$ cat config.mk
export PLATFORM = asap7
export DESIGN_NAME = seq_serializer
export DESIGN_NICKNAME = d
export VERILOG_FILES = /design/src/rtl/seq_serializer.sv
export SDC_FILE = /design/constraint.sdc
export NUM_CORES = 1
export LEC_CHECK = 0
export BUFFER_PORTS_ARGS = -buffer_cell BUFx2_ASAP7_75t_R
export CORE_ASPECT_RATIO = 1.2
export CORE_UTILIZATION = 60
export CORNER = TC
export DETAILED_ROUTE_END_ITERATION = 12
export PLACE_DENSITY = 0.83
export SLEW_MARGIN = 0
export SYNTH_ARGS = -nofsm -noshare
export SYNTH_HDL_FRONTEND = slang
export SYNTH_SLANG_ARGS = --single-unit
$ cat constraint.sdc
# times in ps, capacitances in fF
create_clock -name clk -period 590 [get_ports clk]
set_input_delay 118 -clock clk [delete_from_list [all_inputs] [get_ports clk]]
set_output_delay 118 -clock clk [all_outputs]
set_load 1 [all_outputs]
$ cat src/rtl/seq_serializer.sv
// seq_serializer: parallel-to-serial converter with a one-word holding buffer.
// Words are accepted into the holding buffer, then transferred into a shift
// register and emitted one bit per enabled cycle. Back-to-back words stream
// gaplessly when the next word is already held at the last bit of the current one.
module seq_serializer #(
    parameter int WIDTH     = 8,
    parameter int MSB_FIRST = 1
) (
    input  logic             clk,
    input  logic             rst,
    input  logic [WIDTH-1:0] din,
    input  logic             din_valid,
    output logic             din_ready,
    input  logic             en,
    output logic             dout,
    output logic             dout_valid,
    output logic             frame_start,
    output logic             busy
);

    localparam int               CNT_W    = $clog2(WIDTH);
    localparam logic [CNT_W-1:0] CNT_LAST = CNT_W'(WIDTH - 1);

    typedef enum logic {
        IDLE  = 1'b0,
        SHIFT = 1'b1
    } state_t;

    state_t             state_reg, state_next;
    logic [WIDTH-1:0]   sh_reg, sh_next;
    logic [WIDTH-1:0]   hold_reg, hold_next;
    logic [CNT_W-1:0]   cnt_reg, cnt_next;
    logic               hold_full_reg, hold_full_next;

    logic               accept;
    logic               transfer;
    logic               last_bit;
    logic [WIDTH-1:0]   sh_shifted;
    logic               out_bit;

    // Acceptance only ever happens with an empty buffer, so it can never
    // coincide with a hold-to-shift transfer (which needs a full buffer).
    assign accept   = din_valid & ~hold_full_reg;
    assign last_bit = (cnt_reg == CNT_LAST);

    // Bit order only changes which end of sh feeds dout and the shift direction.
    generate
        if (MSB_FIRST != 0) begin : g_msb_first
            assign sh_shifted = {sh_reg[WIDTH-2:0], 1'b0};
            assign out_bit    = sh_reg[WIDTH-1];
        end else begin : g_lsb_first
            assign sh_shifted = {1'b0, sh_reg[WIDTH-1:1]};
            assign out_bit    = sh_reg[0];
        end
    endgenerate

    // Shift engine next-state: load from hold, shift, stall, or return to idle.
    always_comb begin
        state_next = state_reg;
        sh_next    = sh_reg;
        cnt_next   = cnt_reg;
        transfer   = 1'b0;
        case (state_reg)
            IDLE: begin
                // The idle load ignores en; only shifting is stalled by it.
                if (hold_full_reg) begin
                    transfer   = 1'b1;
                    sh_next    = hold_reg;
                    cnt_next   = '0;
                    state_next = SHIFT;
                end
            end
            SHIFT: begin
                if (en) begin
                    if (!last_bit) begin
                        sh_next  = sh_shifted;
                        cnt_next = cnt_reg + CNT_W'(1);
                    end else if (hold_full_reg) begin
                        transfer = 1'b1;
                        sh_next  = hold_reg;
                        cnt_next = '0;
                    end else begin
                        cnt_next   = '0;
                        state_next = IDLE;
                    end
                end
            end
            default: begin
                state_next = IDLE;
                cnt_next   = '0;
            end
        endcase
    end

    // Holding buffer next-state: a transfer empties it, an acceptance fills it.
    always_comb begin
        hold_next      = hold_reg;
        hold_full_next = hold_full_reg;
        if (transfer) begin
            hold_full_next = 1'b0;
        end else if (accept) begin
            hold_full_next = 1'b1;
            hold_next      = din;
        end
    end

    // State register; reset discards both the partial word and any held word.
    always_ff @(posedge clk or negedge rst) begin
        if (!rst) begin
            state_reg     <= IDLE;
            sh_reg        <= '0;
            cnt_reg       <= '0;
            hold_reg      <= '0;
            hold_full_reg <= 1'b0;
        end else begin
            state_reg     <= state_next;
            sh_reg        <= sh_next;
            cnt_reg       <= cnt_next;
            hold_reg      <= hold_next;
            hold_full_reg <= hold_full_next;
        end
    end

    assign din_ready   = ~hold_full_reg;
    assign dout        = (state_reg == SHIFT) ? out_bit : 1'b0;
    assign dout_valid  = (state_reg == SHIFT) & en;
    assign frame_start = dout_valid & (cnt_reg == '0);
    assign busy        = (state_reg == SHIFT) | hold_full_reg;

endmodule

==> impl_metrics.env, run 1 <==
export IMPL_outcome="finished clean"
export IMPL_wl_um=234
export IMPL_postSynthCellCount=88
export IMPL_worst_slack_ps=222.9
export IMPL_cts_buffer_depth=2
export IMPL_grt_pass1_wl_um=408
export IMPL_fin_crit_sh_pct=62.21
export IMPL_post_synth_top_count_cell="DFFASRHQNx1"
export IMPL_cts_hold_buf=0
export IMPL_async_flop_share_pct=100.0
export IMPL_crit_required_ps=472
export IMPL_clockRootBuffer="BUFx2"
export IMPL_final_hold_viol_count=0
export IMPL_cp_arrival_ps=249
export IMPL_cp_max_fo=6
export IMPL_yosysWarnings=1
export IMPL_yosysSeqAreaShare_pct=53.69
export IMPL_synth_distinct_cells=21
export IMPL_synth_seq_cells=21
export IMPL_fillCellCount=105
export IMPL_insertion_delay_ps=48
export IMPL_cts_sinks=21
export IMPL_netlist_area_leader_share_pct=53.69
export IMPL_slew_violations=0
export IMPL_setup_violations_final=0
export IMPL_drtIter0Drc=21
export IMPL_yosys_area_top_type="DFFASRHQNx1"
export IMPL_core_um2=22.99
export IMPL_io_pins=17
export IMPL_clock_skew_ps=4.033
export IMPL_layout_drive_gt1_share_pct=35.48
export IMPL_firstDrtPassIters=3
export IMPL_instances_no_fill=162
export IMPL_relSlewSlack_pct=55.31
export IMPL_die_x_um=6.538
export IMPL_min_period_ps=367.1
export IMPL_syn_cell_area_um2=14.83
export IMPL_min_path_type="flip-flop to flip-flop"
export IMPL_postCtsSetupBuffers=0
export IMPL_rsz0062_at_grt="false"
export IMPL_startpoint_type="flip-flop"
export IMPL_layout_nets=137
export IMPL_fin_hold_ws_ps=60.07
export IMPL_wl_per_cell_um=1.444
export IMPL_dp_cells=158
export IMPL_antenna_cells=0
export IMPL_maxCapViolations=0
export IMPL_ys_flop_type="DFFASRHQNx1"
export IMPL_dieArea_um2=48.68
export IMPL_fmax_mhz=2724
export IMPL_gp_congestion=0.4902
export IMPL_reg2regPathDepth=4
export IMPL_syn_area_per_cell_um2=0.1685
export IMPL_p_per_area_nw_per_um2=9327
export IMPL_h_tree_depth=1
export IMPL_dp_hpwl_um=179.4
export IMPL_r2r_slack_ps=337
export IMPL_vias_per_cell=5.765
export IMPL_overflow=0
export IMPL_vias=934
export IMPL_track_usage_pct=6.591
export IMPL_drc_errors=0
export IMPL_rows=19
export IMPL_die_h_um=7.446
export IMPL_netlist_top_cells_area="DFFASRHQNx1 54%, AOI221x1 9.6%, AND2x2 5.9%"
export IMPL_end_kind="primary output"
export IMPL_initial_core_util_pct=64.49
export IMPL_p_leak_nw=10.85
export IMPL_final_util_pct=78.25
export IMPL_numPortBuffers=16
export IMPL_grt_max_degree=22
export IMPL_setup_tns_ps=0
export IMPL_drtAntennaViolNets=0
export IMPL_cts_resized=0
export IMPL_ir_worst_vdd_mv=3.848
export IMPL_worst_pin_slew_ps=143.0
export IMPL_cts_tree="built"
export IMPL_path_class="flip-flop to primary output"
export IMPL_grt_pass1_vias=936
export IMPL_pre_cts_slack_ps=251.3
export IMPL_clk_pin_slew_ps=37
export IMPL_ys_top_cells_by_count="21 x DFFASRHQNx1, 10 x AND2x2, 10 x NAND2x1"
export IMPL_syn2layout_area_growth_pct=21.34
export IMPL_cts_buffers=3
export IMPL_hold_depth=1
## through the flow
| step | total power, mW | cell area, um2 |
|---|---|---|
| 4_1_cts | 0.1675 | 17.99 |
| 6_report | 0.1678 | 17.99 |
| 5_1_grt | 0.1729 | 17.99 |
| 2_1_floorplan | 0.1349 | 15.70 |
| 3_3_place_gp | 0.1411 | 17.57 |
| 3_5_place_dp | 0.1432 | 17.57 |
## where the power goes
group / switching (mW) / internal, mW / leakage, nW
Sequential: 0.0177 / 0.0682 / 3.91
Clock: 0.0134 / 0.0124 / 0.512
Combinational: 0.0256 / 0.0304 / 6.43
## worst paths after layout
check                                       start                       to
hold reg to reg             sh_reg[4]$_DFFE_PN0P_    sh_reg[4]$_DFFE_PN0P_
setup reg to reg           cnt_reg[1]$_DFFE_PN0P_    sh_reg[0]$_DFFE_PN0P_
hold / removal              sh_reg[4]$_DFFE_PN0P_    sh_reg[4]$_DFFE_PN0P_
min in group asynchronous                     rst    sh_reg[4]$_DFFE_PN0P_
setup / recovery              state_reg$_DFF_PN0_              frame_start
max in group asynchronous                     rst  hold_reg[0]$_DFFE_PN0P_
## final cells by class
type                    count  area, um2  share of cell area, %
multi-input cells          55      6.080                  33.79
repair buffers             16      1.166                  6.483
flip-flops and latches     21      7.961                  44.25
tie cells                  21     0.9185                  5.105
well taps                  38      1.108                  6.159
inverters                   7     0.3353                  1.864
clock buffers               4     0.4228                  2.350
## cell usage in the layout (no fill, tap or decap), types with 3 or more instances in the layout
master,instances
INVx1,6
OAI21x1,3
TIEHIx1,21
OR3x1,3
DFFASRHQNx1,21
NAND2x1,10
AOI221x1,7
AO21x1,4
BUFx2,19
AND2x2,10
OA21x2,8
## worst max-delay path, cell delays in order, from the launching register on
cell	delay, ps
DFFASRHQNx1	93
INVx3	24
AND2x2	28
AND4x2	35
BUFx2	19
## logic make-up after synthesis
group / count (synthesis) / share of synthesized area, %
xor gates and xnor gates: 1 / 1.082
buffers and inverters: 11 / 5.015
other: 1 / 0.2950
DFF: 21 / 53.69
and+or+nand+nor: 30 / 18.39
AOI/OAI and AO/OA: 24 / 21.53
## per-layer routing
layer | share of wire, % | routed length (um) | global-route usage (%) | vias to the layer above
M7 | 0 | 0 | 0 | -
M6 | 0 | 0 | 0 | 0
M5 | 5.1 | 12 | 3.666 | 0
M4 | 4.7 | 11 | 2.091 | 15
M3 | 52 | 122 | 12.99 | 42
M2 | 38 | 88 | 13.64 | 527
M1 | - | - | - | 350
No activity file was read; power rests on OpenSTA's default activity.
==> run 2: changes to the inputs <==
--- a/config.mk
+++ b/config.mk
@@ -5,12 +5,13 @@
 export SDC_FILE = /design/constraint.sdc
 export NUM_CORES = 1
 export LEC_CHECK = 0
+export ABC_AREA = 1
 export BUFFER_PORTS_ARGS = -buffer_cell BUFx2_ASAP7_75t_R
 export CORE_ASPECT_RATIO = 1.2
-export CORE_UTILIZATION = 60
+export CORE_UTILIZATION = 52
 export CORNER = TC
 export DETAILED_ROUTE_END_ITERATION = 12
-export PLACE_DENSITY = 0.83
+export PLACE_DENSITY = 0.76
 export SLEW_MARGIN = 0
 export SYNTH_ARGS = -nofsm -noshare
 export SYNTH_HDL_FRONTEND = slang
==> constraint.sdc (replaced) <==
# times in ps, capacitances in fF
create_clock -name clk -period 330 [get_ports clk]
set_input_delay 66 -clock clk [delete_from_list [all_inputs] [get_ports clk]]
set_output_delay 66 -clock clk [all_outputs]
set_load 1 [all_outputs]
==> impl_metrics.env, run 2 <==
export IMPL_outcome="finished clean"
export IMPL_worst_pin_slew_ps=91.35
export IMPL_min_period_ps=285.6
export IMPL_path_class="flip-flop to primary output"
export IMPL_route_m3_wl_um=145
export IMPL_cts_sinks=21
export IMPL_die_x_um=7.330
export IMPL_layout_drive_gt1_share_pct=22.42
export IMPL_fin_crit_sh_pct=86.54
export IMPL_crit_required_ps=264
export IMPL_seqPwrFrac_pct=41.8
export IMPL_pwr_share_clk_pct=10.3
export IMPL_ir_worst_vdd_mv=8.644
export IMPL_cts_buffers=3
export IMPL_setup_tns_ps=0
export IMPL_comb_power_share_pct=47.9
export IMPL_crit_cells=3
export IMPL_path_buf_inv=2
export IMPL_syn2layout_area_growth_pct=19.74
export IMPL_final_common_cell="OAI21x1"
export IMPL_synth_seq_cells=21
export IMPL_grt_pass1_vias=1144
export IMPL_p_leak_nw=13.30
export IMPL_netlist_area_leader_share_pct=44.90
export IMPL_drtIter0Drc=31
export IMPL_most_common_layout_cells="25 x OAI21x1, 21 x DFFASRHQNx1, 21 x TIEHIx1, 20 x BUFx2, 18 x NAND2x1"
export IMPL_netlist_top_cells_area="DFFASRHQNx1 45%, OAI21x1 16%, NAND2x1 8.9%"
export IMPL_grt_max_degree=22
export IMPL_postCtsSetupBuffers=0
export IMPL_track_usage_pct=6.083
export IMPL_internal_power_mw=0.1980
export IMPL_cts_buffer_depth=2
export IMPL_io_pins=17
export IMPL_clk_pin_slew_ps=35
export IMPL_initial_core_util_pct=53.95
export IMPL_end_kind="primary output"
export IMPL_p_per_area_nw_per_um2=15820
export IMPL_dp_hpwl_um=212.7
export IMPL_fin_hold_ws_ps=24.27
export IMPL_rows=23
export IMPL_die_h_um=8.396
export IMPL_final_util_pct=64.60
export IMPL_wl_per_cell_um=1.261
export IMPL_syn_area_per_cell_um2=0.1407
export IMPL_vias_per_cell=5.270
export IMPL_slew_violations=0
export IMPL_setup_violations_final=0
export IMPL_wl_m4_um=16
export IMPL_reg2regPathDepth=6
export IMPL_instances_no_fill=211
export IMPL_cpPeakStageDelay_ps=93
export IMPL_crit_chain="BUFx3 -> NOR2x1 -> BUFx2"
export IMPL_overflow=0
export IMPL_firstDrtPassIters=2
export IMPL_fillCellCount=199
export IMPL_net_switching_power_mw=0.1379
export IMPL_h_tree_depth=1
export IMPL_gp_congestion=0.4906
export IMPL_vias=1112
export IMPL_postSynthCellCount=126
export IMPL_rsz0062_at_grt="false"
export IMPL_cp_arrival_ps=220
export IMPL_maxCapViolations=0
export IMPL_swShare_pct=41.05
export IMPL_layout_nets=178
export IMPL_fmax_mhz=3502
export IMPL_core_um2=32.86
export IMPL_numPortBuffers=16
export IMPL_ys_top_cells_by_count="25 x OAI21x1, 21 x DFFASRHQNx1, 18 x NAND2x1"
export IMPL_async_flop_share_pct=100.0
export IMPL_cts_tree="built"
export IMPL_min_path_type="input pin to asynchronous set/reset pin"
export IMPL_ys_flop_type="DFFASRHQNx1"
export IMPL_crit_family="flip-flops"
export IMPL_synth_distinct_cells=19
export IMPL_syn_cell_area_um2=17.73
export IMPL_yosys_area_top_type="DFFASRHQNx1"
export IMPL_startpoint_type="flip-flop"
export IMPL_cts_resized=0
export IMPL_clock_skew_ps=4.427
export IMPL_final_hold_viol_count=0
export IMPL_design_area_um2=21.23
export IMPL_insertion_delay_ps=47
export IMPL_antenna_cells=0
export IMPL_relSlewSlack_pct=71.45
export IMPL_drtAntennaViolNets=0
export IMPL_cp_max_fo=8
export IMPL_post_synth_top_count_cell="OAI21x1"
export IMPL_post_dp_cell_area_um2=20.94
export IMPL_wl_um=266
export IMPL_dieArea_um2=61.54
export IMPL_yosysSeqAreaShare_pct=44.90
export IMPL_dp_cells=207
export IMPL_yosysWarnings=1
export IMPL_cpMaxStageDelayCell="DFFASRHQNx1"
export IMPL_wl_m2_um=91
export IMPL_drc_errors=0
export IMPL_grt_pass1_wl_um=469
export IMPL_clockRootBuffer="BUFx2"
export IMPL_cts_hold_buf=0
run 2: final timing paths:
kind                                             start                       to  slack, ps
worst min register to register   sh_reg[7]$_DFFE_PN0P_    sh_reg[7]$_DFFE_PN0P_         68
worst max-delay path               state_reg$_DFF_PN0_                     dout         44
min in group clk                                din[0]  hold_reg[0]$_DFFE_PN0P_         33
worst max register to register  cnt_reg[0]$_DFFE_PN0P_    sh_reg[3]$_DFFE_PN0P_         92
worst min-delay path                               rst    sh_reg[6]$_DFFE_PN0P_         24
max in group asynchronous                          rst  hold_reg[2]$_DFFE_PN0P_        281
run 2: cell families after synthesis:
group           count (synthesis)  synth area share [%]
simple gates                   47                 24.59
compound gates                 39                 24.10
flops                          21                 44.90
buf+inv                        18                 6.168
other cells                     1                0.2467
run 2: power groups by stage:
stage / Clock, mW / Combinational (mW) / Sequential (mW)
after floorplan: 0 / 0.142 / 0.143
final: 0.0347 / 0.161 / 0.140
after global placement: 0 / 0.159 / 0.143
after detailed placement: 0 / 0.162 / 0.143
after global routing: 0.0371 / 0.171 / 0.143
after CTS: 0.0356 / 0.162 / 0.141
run 2: final cells by class:
class	count	area (um2)	area share, %
clock buffer	4	0.2916	1.374
inverter	14	0.6561	3.091
multi-input combinational	86	8.631	40.66
sequential	21	7.961	37.50
tap	46	1.341	6.319
tie	21	0.9185	4.327
timing repair buffer	19	1.429	6.731
run 2: per-layer routing:
layer  part of all wire (%)  up-vias  track usage (%)
M4                      6.0       13            1.752
M6                        0        0                0
M1                        -      458                -
M7                        0        -                0
M3                       55       40            12.91
M2                       34      601            12.46
M5                      4.5        0            2.509
run 2: worst register-to-register path: cells and delay by family, from the launching register on:
kind / cells / stage delay [ps]
compound gates: 2 / 36
flops: 1 / 90
buf+inv: 1 / 37
simple gates: 3 / 56
run 2: stage by stage:
step	worst slack [ps]	power, mW
after floorplan	102.1	0.2845
after global placement	100.2	0.3021
after detailed placement	95.83	0.3051
after CTS	43.90	0.3388
after global routing	34.82	0.3510
final	44.42	0.3358
==> run 3: changes to the inputs <==
--- a/config.mk
+++ b/config.mk
@@ -8,10 +8,10 @@
 export ABC_AREA = 1
 export BUFFER_PORTS_ARGS = -buffer_cell BUFx2_ASAP7_75t_R
 export CORE_ASPECT_RATIO = 1.2
-export CORE_UTILIZATION = 52
+export CORE_UTILIZATION = 40
 export CORNER = TC
 export DETAILED_ROUTE_END_ITERATION = 12
-export PLACE_DENSITY = 0.76
+export PLACE_DENSITY = 0.61
 export SLEW_MARGIN = 0
 export SYNTH_ARGS = -nofsm -noshare
 export SYNTH_HDL_FRONTEND = slang
==> impl_metrics.env, run 3 (same netlist as run 2, synthesis figures left out) <==
export IMPL_maxCapViolations=0
export IMPL_gp_congestion=0.4935
export IMPL_die_h_um=9.292
export IMPL_outcome="finished clean"
export IMPL_fmax_mhz=3470
export IMPL_cts_hold_buf=0
export IMPL_startpoint_type="flip-flop"
export IMPL_crit_required_ps=264
export IMPL_crit_chain="BUFx3 -> NAND2x2 -> BUFx2"
export IMPL_clock_skew_ps=4.633
export IMPL_crit_family="flip-flops"
export IMPL_drtIter0Drc=12
export IMPL_cts_resized=0
export IMPL_most_common_layout_cells="25 x OAI21x1, 21 x DFFASRHQNx1, 21 x TIEHIx1, 19 x BUFx2, 18 x NAND2x1"
export IMPL_vias_per_cell=5.069
export IMPL_track_usage_pct=4.996
export IMPL_syn2layout_area_growth_pct=21.47
export IMPL_dp_hpwl_um=218.4
export IMPL_cts_buffers=3
export IMPL_cts_buffer_depth=2
export IMPL_initial_core_util_pct=41.76
export IMPL_min_period_ps=288.2
export IMPL_drc_errors=0
export IMPL_overflow=0
export IMPL_path_buf_inv=2
export IMPL_numPortBuffers=16
export IMPL_grt_max_degree=22
export IMPL_worst_pin_slew_ps=92.29
export IMPL_ir_worst_vdd_mv=3.301
export IMPL_fin_crit_sh_pct=87.33
export IMPL_relSlewSlack_pct=71.16
export IMPL_cts_tree="built"
export IMPL_clockRootBuffer="BUFx2"
export IMPL_drtAntennaViolNets=0
export IMPL_final_common_cell="OAI21x1"
export IMPL_end_kind="primary output"
export IMPL_clk_pin_slew_ps=38
export IMPL_dp_cells=213
export IMPL_layout_drive_gt1_share_pct=22.42
export IMPL_layout_nets=178
export IMPL_antenna_cells=0
export IMPL_cp_max_fo=9
export IMPL_insertion_delay_ps=48
export IMPL_slew_violations=0
export IMPL_dieArea_um2=75.05
export IMPL_grt_pass1_wl_um=490
export IMPL_setup_violations_final=0
export IMPL_path_class="flip-flop to primary output"
export IMPL_wl_per_cell_um=1.281
export IMPL_p_per_area_nw_per_um2=16130
export IMPL_rows=26
export IMPL_cpPeakStageDelay_ps=83
export IMPL_fin_hold_ws_ps=23.27
export IMPL_firstDrtPassIters=2
export IMPL_cp_arrival_ps=222
export IMPL_rsz0062_at_grt="false"
export IMPL_core_um2=42.46
export IMPL_final_hold_viol_count=0
export IMPL_postCtsSetupBuffers=0
export IMPL_vias=1100
export IMPL_instances_no_fill=217
export IMPL_wl_um=278
export IMPL_io_pins=17
export IMPL_p_leak_nw=13.54
export IMPL_grt_pass1_vias=1139
export IMPL_setup_tns_ps=0
export IMPL_cts_sinks=21
export IMPL_die_x_um=8.077
export IMPL_cpMaxStageDelayCell="DFFASRHQNx1"
export IMPL_h_tree_depth=1
export IMPL_min_path_type="input pin to asynchronous set/reset pin"
## run 3: cell types whose count changed in the layout (fill, tap and decap cells not counted)
cell	before	now
BUFx10	0	1
BUFx2	20	19
## run 3: final timing paths
check	start	end	slack, ps	depth (start not counted)
worst min-delay path	rst	sh_reg[4]$_DFFE_PN0P_	23	1
worst max-delay path	state_reg$_DFF_PN0_	busy	42	3
min in group clk	din[7]	hold_reg[7]$_DFFE_PN0P_	31	2
worst max register to register	cnt_reg[0]$_DFFE_PN0P_	sh_reg[2]$_DFFE_PN0P_	94	6
worst min register to register	sh_reg[2]$_DFFE_PN0P_	sh_reg[2]$_DFFE_PN0P_	68	3
max in group asynchronous	rst	hold_reg[5]$_DFFE_PN0P_	281	1
## run 3: final cells by class
type / instances / area, um2
clock buffer: 4 / 0.4228
fill: 251 / 20.92
inverter: 14 / 0.6561
multi-input combinational: 86 / 8.631
sequential: 21 / 7.961
tap: 52 / 1.516
tie: 21 / 0.9185
timing repair buffer: 19 / 1.429
## run 3: per-layer routing
layer / vias to the layer above / global-route usage (%) / routed length (um) / share of wire, %
M7: - / 0 / 0 / 0
M1: 458 / - / - / -
M5: 0 / 1.893 / 8 / 2.9
M3: 38 / 10.96 / 149 / 54
M6: 0 / 0 / 0 / 0
M2: 595 / 9.861 / 102 / 37
M4: 9 / 1.465 / 17 / 6.1
## run 3: through the flow
step	instance area, um2	worst slack (ps)	util, %	total power [mW]
global route	21.53	34.03	50.72	0.3627
CTS	21.53	39.01	50.72	0.3506
detailed placement	21.11	97.25	49.73	0.3061
finish	21.53	41.80	50.72	0.3473
global placement	21.11	98.65	49.73	0.3042
floorplan	18.60	102.1	-	0.2845
## run 3: report_power, final
| part | switching (mW) | total, mW | internal [mW] | leakage, nW |
|---|---|---|---|---|
| clock network | 0.0235 | 0.0456 | 0.0221 | 0.512 |
| logic | 0.0870 | 0.158 | 0.0710 | 9.50 |
| registers | 0.0292 | 0.144 | 0.114 | 3.53 |
